===== config.mk =====
export PLATFORM = asap7
export DESIGN_NAME = imc_instr_issue
export DESIGN_NICKNAME = d
export VERILOG_FILES = /design/src/rtl/imc_instr_issue.sv
export SDC_FILE = /design/constraint.sdc
export NUM_CORES = 1
export LEC_CHECK = 0
export BUFFER_PORTS_ARGS = -buffer_cell BUFx2_ASAP7_75t_R
export CAP_MARGIN = 20
export CORE_MARGIN = 0.75
export CORE_UTILIZATION = 41
export CORNER = WC
export DETAILED_ROUTE_END_ITERATION = 8
export GPL_TIMING_DRIVEN = 1
export SLEW_MARGIN = 20
export SYNTH_ARGS = -nofsm -noshare
export SYNTH_HDL_FRONTEND = slang
export SYNTH_SLANG_ARGS = --single-unit

===== constraint.sdc =====
# times in ps, capacitances in fF
create_clock -name clk -period 942 [get_ports clk]
set_input_delay 47.1 -clock clk [delete_from_list [all_inputs] [get_ports clk]]
set_output_delay 47.1 -clock clk [all_outputs]
set_load 3 [all_outputs]

===== src/rtl/imc_instr_issue.sv =====
// rtl/imc_instr_issue.sv - IMC instruction issue stage: FIFO buffer plus opcode-timed hold sequencer
//
// Purpose:
//   Buffers host instructions and presents them one at a time on out_instr.
//   Each instruction is held for an opcode-dependent number of cycles so the
//   memory array can complete it. While nothing is pending, the NOP
//   ({MAGIC, zeros}) is driven with out_valid low.
//
// Ports:
//   clk          - rising-edge clock
//   rst          - synchronous active-low reset
//   in_instr     - host instruction
//   in_valid     - in_instr is valid
//   in_ready     - FIFO accepts (not full, not flushing, not in reset)
//   flush        - discard buffered and in-flight instructions
//   stall        - freeze the issue sequencer
//   out_instr    - instruction to the decoder
//   out_valid    - out_instr is a real instruction
//   fifo_count   - FIFO occupancy
//   empty, full  - FIFO status
//   busy         - FIFO non-empty or an instruction is being held
//   issued_count - instructions loaded onto out_instr (wrapping)

module imc_instr_issue #(
    parameter int INSTRUCTION_SIZE = 32,
    parameter int FIFO_DEPTH       = 8,
    parameter int MIG_RD_CYC       = 1,
    parameter int MIG_WR_CYC       = 2,
    parameter int MAGIC_CYC        = 1,
    parameter int IMPLY_CYC        = 2,
    parameter int BITWISE_CYC      = 3
) (
    input  logic                               clk,
    input  logic                               rst,
    input  logic [INSTRUCTION_SIZE-1:0]        in_instr,
    input  logic                               in_valid,
    output logic                               in_ready,
    input  logic                               flush,
    input  logic                               stall,
    output logic [INSTRUCTION_SIZE-1:0]        out_instr,
    output logic                               out_valid,
    output logic [$clog2(FIFO_DEPTH):0]        fifo_count,
    output logic                               empty,
    output logic                               full,
    output logic                               busy,
    output logic [15:0]                        issued_count
);

    localparam int PW = $clog2(FIFO_DEPTH);
    localparam int CW = PW + 1;

    // Opcode encodings (bits [31:30]).
    localparam logic [1:0] OP_MAJORITY = 2'b00;
    localparam logic [1:0] OP_MAGIC    = 2'b01;
    localparam logic [1:0] OP_IMPLY    = 2'b10;
    localparam logic [1:0] OP_BITWISE  = 2'b11;

    localparam logic [INSTRUCTION_SIZE-1:0] NOP = {OP_MAGIC, {(INSTRUCTION_SIZE-2){1'b0}}};

    typedef enum logic {
        S_IDLE,
        S_HOLD
    } state_t;

    state_t                      state_q, state_d;
    logic [PW-1:0]               wr_ptr_q, wr_ptr_d;
    logic [PW-1:0]               rd_ptr_q, rd_ptr_d;
    logic [CW-1:0]               count_q, count_d;
    logic [3:0]                  hold_q, hold_d;
    logic [INSTRUCTION_SIZE-1:0] out_instr_q, out_instr_d;
    logic                        out_valid_q, out_valid_d;
    logic [15:0]                 issued_q, issued_d;
    logic [INSTRUCTION_SIZE-1:0] mem_q [FIFO_DEPTH];

    logic                        do_push;
    logic                        do_load;
    logic [INSTRUCTION_SIZE-1:0] head;

    // Remaining hold cycles after the load cycle itself (H-1).
    function automatic logic [3:0] hold_minus1(input logic [INSTRUCTION_SIZE-1:0] instr);
        logic [3:0] h;
        case (instr[INSTRUCTION_SIZE-1 -: 2])
            OP_MAJORITY: h = instr[INSTRUCTION_SIZE-3] ? 4'(MIG_WR_CYC - 1) : 4'(MIG_RD_CYC - 1);
            OP_MAGIC:    h = 4'(MAGIC_CYC - 1);
            OP_IMPLY:    h = 4'(IMPLY_CYC - 1);
            default:     h = 4'(BITWISE_CYC - 1);
        endcase
        return h;
    endfunction

    assign empty        = (count_q == '0);
    assign full         = (count_q == CW'(FIFO_DEPTH));
    // Deliberately independent of a same-cycle pop to keep the ready path short.
    assign in_ready     = !full && !flush && rst;
    assign busy         = !empty || (state_q == S_HOLD);
    assign out_instr    = out_instr_q;
    assign out_valid    = out_valid_q;
    assign fifo_count   = count_q;
    assign issued_count = issued_q;
    assign head         = mem_q[rd_ptr_q];
    assign do_push      = in_valid && in_ready;

    always_comb begin
        state_d     = state_q;
        wr_ptr_d    = wr_ptr_q;
        rd_ptr_d    = rd_ptr_q;
        count_d     = count_q;
        hold_d      = hold_q;
        out_instr_d = out_instr_q;
        out_valid_d = out_valid_q;
        issued_d    = issued_q;
        do_load     = 1'b0;

        if (flush) begin
            state_d     = S_IDLE;
            wr_ptr_d    = '0;
            rd_ptr_d    = '0;
            count_d     = '0;
            hold_d      = '0;
            out_instr_d = NOP;
            out_valid_d = 1'b0;
        end else begin
            case (state_q)
                S_IDLE: begin
                    if (!empty && !stall) begin
                        do_load = 1'b1;
                    end
                end
                S_HOLD: begin
                    if (!stall) begin
                        if (hold_q != 4'd0) begin
                            hold_d = hold_q - 4'd1;
                        end else if (!empty) begin
                            // Back-to-back issue: no NOP bubble between instructions.
                            do_load = 1'b1;
                        end else begin
                            state_d     = S_IDLE;
                            out_instr_d = NOP;
                            out_valid_d = 1'b0;
                        end
                    end
                end
                default: begin
                    state_d = S_IDLE;
                end
            endcase

            if (do_load) begin
                state_d     = S_HOLD;
                out_instr_d = head;
                out_valid_d = 1'b1;
                hold_d      = hold_minus1(head);
                rd_ptr_d    = rd_ptr_q + PW'(1);
                issued_d    = issued_q + 16'd1;
            end

            if (do_push) begin
                wr_ptr_d = wr_ptr_q + PW'(1);
            end

            count_d = count_q + CW'(do_push) - CW'(do_load);
        end
    end

    always_ff @(posedge clk) begin
        if (!rst) begin
            state_q     <= S_IDLE;
            wr_ptr_q    <= '0;
            rd_ptr_q    <= '0;
            count_q     <= '0;
            hold_q      <= '0;
            out_instr_q <= NOP;
            out_valid_q <= 1'b0;
            issued_q    <= '0;
        end else begin
            state_q     <= state_d;
            wr_ptr_q    <= wr_ptr_d;
            rd_ptr_q    <= rd_ptr_d;
            count_q     <= count_d;
            hold_q      <= hold_d;
            out_instr_q <= out_instr_d;
            out_valid_q <= out_valid_d;
            issued_q    <= issued_d;
        end
    end

    // Storage needs no reset: entries are only read once written.
    always_ff @(posedge clk) begin
        if (do_push) begin
            mem_q[wr_ptr_q] <= in_instr;
        end
    end

endmodule

==> flow_metrics.tcl, run 1 <==
set metrics [dict create \
    final_hold_viol_count 0 \
    yosys-top-cells-area "DFFHQNx1 45%, NOR2x1 12%, AO21x1 11%, OA211x2 7.2%, NAND2x1 5.8%" \
    drt_wl_total_mm 4.18 \
    clock_latency_ps 130 \
    synth.top_cells.by_count "323 x DFFHQNx1, 296 x NOR2x1, 260 x AO21x1, 188 x INVx1, 141 x NAND2x1" \
    synth_xor_area_share_pct 1.16 \
    diodes 0 \
    yosysMostFrequentCell "DFFHQNx1" \
    cp-start-kind "flop" \
    synth_top_cell_by_area "DFFHQNx1" \
    grt_max_degree 91 \
    cts_tree "done" \
    wl_per_cell_um 2.13 \
    drt_drc_violations_left 0 \
    final_layout_size_suffix_gt1_share_pct 25.0 \
    worst_pin_slew_ps 239 \
    clockRootBuffer "BUFx8" \
    tns_ps 0 \
    fmax_ghz 1.63 \
    synthesis.nets 1734 \
    min_path_type "in2reg" \
    synth_top_flop_cell "DFFHQNx1" \
    htree_levels 1 \
    ys_types 33 \
    critPathCaptureType "flop" \
    crit_fanout 49 \
    ys_seq_area_share_pct 44.6 \
    cp.arrival_ps 734 \
    rsz0062_at_grt "no" \
    dp_hpwl_mm 2.34 \
    powerDensity_nw_per_um2 2890 \
    firstDrtPassIters 4 \
    setup_slack_ps 327 \
    synthCells 1696 \
    die_h_um 24.2 \
    avgSynthCellArea_sq_um 0.125 \
    dp_worst_setup_slack_ps 338 \
    period_share_pct 65.3 \
    worstPathCellList "NAND3x1 -> OA211x2 -> AND2x2 -> AND4x1 -> BUFx6f -> NOR2x1 -> AO21x1" \
    slowest_stage "AND4x1" \
    port_buffers 93 \
    grt_overflow_total 0 \
    grt_pass1_wl_mm 6.55 \
    io_pins 94 \
    drt-initial-drc-count 384 \
    cts.path.max_buffers 3 \
    grt_pass1_vias 12600 \
    via_count 13900 \
    netlist.area_leader.share_pct 44.6 \
    grt_use_total_pct 8.56 \
    outcome "finished, final reports clean" \
    fin_worst_skew_ps 15.0 \
    drv_cap 0 \
    fillers 2627 \
    clk_pin_slew_ps 28 \
    finalSetupViolCount 0 \
    slowest_delay_ps 148 \
    synth_adder_area_share_pct 0.0966 \
    yosys.area_share.simple_pct 25.2 \
    ys_ff_latch 323 \
    synthesis.area_sq_um 211 \
    cp_data_required_time_ps 1061 \
    synth-compound-area-share_pct 20.5 \
    slew_headroom_pct 25.4 \
    dieArea_sq_um 586 \
    syn_to_final_growth_pct 9.35 \
    core-area_sq_um 508 \
    die_width_um 24.2 \
    start_util_pct 41.6 \
    cts_made_buffers 20 \
    fin_nets 1823 \
    ir_drop_v 0.00135 \
    synth-async-reset-ratio_pct 0 \
    synth_comb_area_leader "simple AND/OR/NAND/NOR gates" \
    min_period_ps 615 \
    worstSetupPathType "reg2reg" \
    yosysWarnings 1 \
    row_count 83 \
    cts.sinks 323 \
    place_congestion 0.525 \
    viasPerCell 7.05 \
    maxSlewViolCount 0 \
    leakage_nw 3050 \
    postRouteAntennaNets 0 \
]
power breakdown:
part	internal [W]	switching (W)	leakage [nW]
Sequential	0.000344	0.0000116	1020
Clock	0.000129	0.000111	162
Combinational	0.0000412	0.0000291	1870
logic make-up (layout without fill, tap and decap cells):
logic type | count (synthesis) | in the layout
compound gates | 440 | 440
flops | 323 | 323
buf+inv | 314 | 417
simple gates | 603 | 603
xor+xnor | 15 | 15
fa+ha+maj | 1 | 1
critical path: cells and delay by family, from the launching register on:
| family | cells | cell delay [ps] |
|---|---|---|
| AND/OR/NAND/NOR | 4 | 281 |
| buffers and inverters | 1 | 109 |
| flip-flops | 1 | 107 |
| AO/OA/AOI/OAI | 2 | 91 |
flip-flops by register name, summed over array words and instances (netlist names), named ones only:
register and count:
rd_ptr_q 3, state_q 1, mem_q 256, fifo_count 4, hold_q 4, out_valid 1
out_instr 32, wr_ptr_q 3, issued_count 16
what timing repair did:
item | 4_1_cts | 5_1_grt
hold buffers | 71 | 0
hold endpoints to repair | 270 | 0
setup buffers | 0 | 0
gates resized for setup | 0 | 0
cell type report:
type / instances / area, sq um / share of cell area, %
clock buffers: 34 / 7.60 / 3.29
clock inverters: 2 / 0.423 / 0.183
inverters: 188 / 8.27 / 3.58
multi-input cells: 1059 / 99.2 / 42.9
flip-flops and latches: 323 / 94.2 / 40.8
well taps: 166 / 4.84 / 2.09
repair buffers: 193 / 16.6 / 7.18
cell usage in the layout, fill, tap and decap left out, types with 37 or more instances in the layout:
master	Yosys	layout
OA21x2	37	37
AO21x1	260	260
INVx1	188	186
OR3x1	71	71
OA211x2	130	130
NOR2x1	296	296
BUFx2	92	176
NAND2x1	141	141
AND3x1	47	47
DFFHQNx1	323	320
worst paths after layout:
path,startpoint,end,slack (ps),cells past startpoint
hold / removal,rst,issued_count[11],5,3
setup / recovery,fifo_count[2],mem_q[4][22],327,7
setup reg to reg,fifo_count[2],mem_q[4][22],327,7
hold reg to reg,rd_ptr_q[1],flop,100,2
metrics by stage:
stage / cells / area (sq um) / hold slack, ps / util, % / power (W)
global placement: 1847 / 215 / 102 / 42.3 / 0.000434
CTS: 1957 / 229 / 0.548 / 45.0 / 0.000672
floorplan: 1696 / 211 / 59.8 / - / 0.000423
detailed placement: 1850 / 215 / 102 / 42.4 / 0.000434
finish: 1965 / 231 / 4.91 / 45.5 / 0.000668
global route: 1965 / 231 / 4.16 / 45.5 / 0.000687
metal layers:
metal	vias to the layer above	GRT usage [%]	routed length (um)
M5	0	1.33	86
M4	87	1.45	239
M3	501	17.4	2000
M6	0	0	0
M1	5697	-	-
M2	7565	21.3	1860
M7	-	0	0
Power figures use the tool's default switching activity.
==> inputs of run 2 (changes only) <==
==> constraint.sdc (replaced) <==
# times in ps, capacitances in fF
create_clock -name clk -period 610 [get_ports clk]
set_input_delay 30.5 -clock clk [delete_from_list [all_inputs] [get_ports clk]]
set_output_delay 30.5 -clock clk [all_outputs]
set_load 3 [all_outputs]
==> run 2 against run 1 <==
Net effect:
- routed wire length fell by 3.6%
- worst hold slack got worse by 2.9 ps
- utilization rose by 0.25 points
- non-clock buffer count rose by 23
- die area did not move
- register-to-register slack got worse by 270 ps
- sequential share of layout area fell by 0.22 points
- critical path type unchanged
- highest routed layer unchanged
==> flow_metrics.tcl, run 2 (synthesis gave the netlist of run 1 again) <==
set metrics [dict create \
    post-cts-setup-buffers 0 \
    cp_data_required_time_ps 710 \
    period_share_pct 90.6 \
    final_common_cell "DFFHQNx1" \
    m3_length_mm 1.96 \
    clock_latency_ps 130 \
    core-area_sq_um 508 \
    clk_pin_slew_ps 26 \
    diodes 0 \
    p_sw_w 0.000234 \
    cts_tree "done" \
    tns_ps 0 \
    ir_drop_v 0.00187 \
    final_cell_mix "320 x DFFHQNx1, 296 x NOR2x1, 260 x AO21x1" \
    dp.cells 1860 \
    final_hold_viol_count 0 \
    grt_pass1_vias 12500 \
    slew_headroom_pct 22.0 \
    fin_nets 1846 \
    via_count 13700 \
    slowest_delay_ps 101 \
    clock_power_share_pct 37.4 \
    hold_ws_ps 2.01 \
    critPathCaptureType "flop" \
    die_h_um 24.2 \
    fin_cells 1988 \
    postRouteAntennaNets 0 \
    largest-register "mem_q" \
    worstSetupPathType "reg2reg" \
    cts_made_buffers 20 \
    cpMostUsedCell "XNOR2x2" \
    cp.arrival_ps 652 \
    powerDensity_nw_per_um2 4540 \
    grt_max_degree 89 \
    firstDrtPassIters 4 \
    finalSetupViolCount 0 \
    final_layout_size_suffix_gt1_share_pct 25.9 \
    cts_hold_buf 88 \
    min_period_ps 552 \
    fin_area_sq_um 232 \
    wl_m2_mm 1.74 \
    port_buffers 93 \
    grt_pass1_wl_mm 6.33 \
    crit_fanout 5 \
    rsz0062_at_grt "no" \
    worstPathCellList "AND4x1 -> OR2x2 -> AND2x2 -> XNOR2x2 -> OR2x2 -> FAx1 -> XNOR2x2 -> XNOR2x2 -> AND2x2" \
    finalPower_w 0.00106 \
    cts_resized 0 \
    fmax_ghz 1.81 \
    maxSlewViolCount 0 \
    dp_hpwl_mm 2.35 \
    cp-start-kind "flop" \
    fin_worst_skew_ps 14.7 \
    slowest_stage "DFFHQNx1" \
    place_congestion 0.525 \
    routed-wl-m4_um 245 \
    min_path_type "in2reg" \
    cts.sinks 323 \
    cts.path.max_buffers 3 \
    io_pins 94 \
    drv_cap 0 \
    drt_drc_violations_left 0 \
    outcome "finished, final reports clean" \
    clockRootBuffer "BUFx8" \
    p_seq_share_pct 52.1 \
    grt_overflow_total 0 \
    worst_pin_slew_ps 250 \
    grt_use_total_pct 8.23 \
    wl_per_cell_um 2.03 \
    start_util_pct 41.6 \
    drt_wl_total_mm 4.03 \
    p_comb_share_pct 10.6 \
    leakage_nw 3050 \
    netSwitchingFraction_pct 22.2 \
    dieArea_sq_um 586 \
    viasPerCell 6.88 \
    htree_levels 1 \
    largest_register_ffs 256 \
    syn_to_final_growth_pct 9.94 \
    die_width_um 24.2 \
    row_count 83 \
    drt-initial-drc-count 292 \
    dpl-instance-area_sq_um 217 \
    p_int_w 0.000819 \
]
-- run 2: cell count changes in the layout (fill, tap and decap cells not counted), moves of 3 or more --
cell,before,now
BUFx4f,6,3
BUFx12f,3,0
BUFx2,176,201
BUFx6f,3,10
BUFx16f,22,19
-- run 2: cell type report --
class	count	area [sq um]
fill	2560	276
multi-input combinational	1059	99.2
sequential	323	94.2
timing repair buffer	216	17.4
clock buffer	35	8.44
inverter	188	8.25
tap	166	4.84
clock inverter	1	0.102
-- run 2: routing by layer --
layer | track usage (%) | part of all wire [%]
M7 | 0 | 0
M6 | 0 | 0
M5 | 1.37 | 2.1
M4 | 1.59 | 6.1
M3 | 17.1 | 49
M2 | 19.8 | 43
-- run 2: worst max-delay path: cells and delay by family (launching register included) --
family | cells | cell delay, ps
xor gates and xnor gates | 3 | 164
adders and majority gates | 1 | 36
DFF | 1 | 101
and+or+nand+nor | 5 | 220
-- run 2: power groups by stage --
stage,combinational (W),sequential (W),clock (W)
after floorplan,0.0000877,0.000564,0
after global placement,0.000104,0.000566,0
after detailed placement,0.000104,0.000566,0
after CTS,0.000112,0.000550,0.000402
after global routing,0.000118,0.000551,0.000417
final,0.000112,0.000550,0.000395
-- run 2: stage by stage --
stage	utilization [%]	setup slack, ps
CTS	45.6	61.8
floorplan	-	51.7
global route	45.7	41.8
finish	45.7	57.6
detailed placement	42.6	58.1
global placement	42.6	65.9
-- run 2: final timing paths --
path / startpoint / to / slack [ps] / depth (start not counted)
worst max-delay path: hold_q[1] / fifo_count[2] / 58 / 9
worst min-delay path: in_instr[11] / mem_q[2][11] / 2 / 4
worst max register to register: hold_q[1] / fifo_count[2] / 58 / 9
worst min register to register: rd_ptr_q[1] / flop / 103 / 2
==> inputs of run 3 (changes only) <==
--- a/config.mk
+++ b/config.mk
@@ -8,10 +8,11 @@
 export BUFFER_PORTS_ARGS = -buffer_cell BUFx2_ASAP7_75t_R
 export CAP_MARGIN = 20
 export CORE_MARGIN = 0.75
-export CORE_UTILIZATION = 41
+export CORE_UTILIZATION = 45
 export CORNER = WC
 export DETAILED_ROUTE_END_ITERATION = 8
 export GPL_TIMING_DRIVEN = 1
+export REMOVE_ABC_BUFFERS = 1
 export SLEW_MARGIN = 20
 export SYNTH_ARGS = -nofsm -noshare
 export SYNTH_HDL_FRONTEND = slang
==> run 3 against run 2 <==
Net effect:
- register-to-register slack about the same
- setup slack worse by 1.4 ps
- die area down 8.4%
- utilization up 4.0 points
- combinational power about the same
- worst hold slack better by 0.37 ps
- global-route usage up 0.85 points
- clock skew down 1.6 ps
- via count up 1.3%
- sequential cell count unchanged
- highest routed layer unchanged
==> flow_metrics.tcl, run 3 (synthesis gave the netlist of run 1 again) <==
set metrics [dict create \
    setup_slack_ps 56.2 \
    fmax_ghz 1.81 \
    grt_pass1_vias 12600 \
    fin_cells 1981 \
    dp_worst_setup_slack_ps 57.1 \
    io_pins 94 \
    place_congestion 0.529 \
    largest-register "mem_q" \
    ir_drop_v 0.00370 \
    worst_pin_slew_ps 207 \
    regToRegSetupSlack_ps 56 \
    worstPathCellList "NAND3x1 -> OA211x2 -> AND2x2 -> AND4x1 -> BUFx6f -> NOR2x1 -> AO21x1 -> BUFx2" \
    drv_cap 0 \
    outcome "finished, final reports clean" \
    fin_worst_skew_ps 13.1 \
    maxSlewViolCount 0 \
    min_period_ps 554 \
    finalPower_w 0.00105 \
    port_buffers 93 \
    finalSetupViolCount 0 \
    fin_nets 1846 \
    final_common_cell "DFFHQNx1" \
    hold_ws_ps 2.38 \
    cts_made_buffers 20 \
    grt_overflow_total 0 \
    slew_headroom_pct 35.3 \
    cts.path.max_buffers 3 \
    dp_hpwl_mm 2.31 \
    min_path_type "in2reg" \
    rsz0062_at_grt "no" \
    hold_start "in_instr[2]" \
    firstDrtPassIters 4 \
    regArea_sq_um 94.2 \
    die_width_um 23.2 \
    critPathCaptureType "flop" \
    multiInputGateArea_sq_um 99.2 \
    slowest_stage "DFFHQNx1" \
    syn_to_final_growth_pct 9.92 \
    grt_max_degree 101 \
    cp.arrival_ps 669 \
    final_cell_mix "320 x DFFHQNx1, 296 x NOR2x1, 260 x AO21x1" \
    drt_wl_total_mm 4.11 \
    cp-start-kind "flop" \
    diodes 0 \
    slowest_delay_ps 110 \
    grt_pass1_wl_mm 6.38 \
    crit_fanout 64 \
    via_count 13900 \
    final_hold_viol_count 0 \
    leakage_nw 3050 \
    wl_per_cell_um 2.07 \
    cp_data_required_time_ps 725 \
    utilization_pct 49.7 \
    htree_levels 1 \
    cts_resized 0 \
    cts_tree "done" \
    period_share_pct 90.8 \
    viasPerCell 7.00 \
    clockRootBuffer "BUFx8" \
    hold_end "mem_q[2][2]" \
    cts.sinks 323 \
    drt-initial-drc-count 357 \
    r2r-start "fifo_count[2]" \
    fillers 2471 \
    start_util_pct 45.2 \
    worstSetupPathType "reg2reg" \
    clk_pin_slew_ps 24 \
    dp.cells 1858 \
    row_count 80 \
    clock_latency_ps 128 \
    final_layout_size_suffix_gt1_share_pct 25.9 \
    die_h_um 23.2 \
    powerDensity_nw_per_um2 4510 \
    grt_use_total_pct 9.08 \
    drt_drc_violations_left 0 \
    hold_depth 4 \
    r2r_cells 8 \
    timing.rr.end "mem_q[4][24]" \
    core-area_sq_um 468 \
    postRouteAntennaNets 0 \
    largest_register_ffs 256 \
    dieArea_sq_um 537 \
]
-- run 3: changes by cell type in the layout (fill, tap and decap cells not counted) --
cell,before,now
BUFx10,2,4
BUFx2,201,199
BUFx3,6,4
BUFx24,3,2
BUFx4f,3,4
BUFx5,4,3
BUFx6f,10,11
CKINVDCx10,0,1
INVx3,0,1
INVx5,1,0
-- run 3: what timing repair did --
item | 4_1_cts | 5_1_grt
setup endpoints to repair | 0 | 0
hold buffers | 80 | 4
endpoints found under the hold margin | 274 | 15
setup buffers | 0 | 0
-- run 3: worst max-delay path, delay by kind of cell, from the launching register on --
kind            cells  cell delay (ps)
flops               1              110
simple gates        4              194
buf+inv             2              109
compound gates      2               93
-- run 3: worst max-delay path by stage --
stage                    end          start  slack, ps
3_3_place_gp   fifo_count[2]  fifo_count[2]         64
3_5_place_dp   fifo_count[2]  fifo_count[2]         57
2_1_floorplan      hold_q[0]           flop      -1501
5_1_grt         mem_q[4][24]  fifo_count[2]         41
4_1_cts        fifo_count[2]  fifo_count[2]         62
6_report        mem_q[4][24]  fifo_count[2]         56
-- run 3: where the power goes --
part           switching [W]  total [W]  internal [W]
registers          0.0000175   0.000550      0.000531
logic              0.0000451   0.000110     0.0000635
clock network       0.000172   0.000389      0.000216
-- run 3: through the flow --
stage | area (sq um) | setup TNS, ps
2_1_floorplan | 202 | -73141
3_3_place_gp | 217 | 0
3_5_place_dp | 217 | 0
4_1_cts | 231 | 0
5_1_grt | 232 | 0
6_report | 232 | 0
-- run 3: layout make-up --
cell class | instances | area share (%)
repair buffers | 216 | 7.52
clock inverters | 2 | 0.182
multi-input cells | 1059 | 42.7
inverters | 188 | 3.55
clock buffers | 33 | 3.49
flip-flops and latches | 323 | 40.6
well taps | 160 | 2.01
-- run 3: metal layers --
metal | global-route usage, % | part of all wire (%) | wire length (um) | vias up
M3 | 18.2 | 46 | 1900 | 445
M7 | 0 | 0 | 0 | -
M2 | 23.2 | 46 | 1890 | 7603
M1 | - | - | - | 5740
M4 | 1.42 | 6.0 | 245 | 74
M5 | 1.39 | 1.8 | 73 | 0
M6 | 0 | 0 | 0 | 0
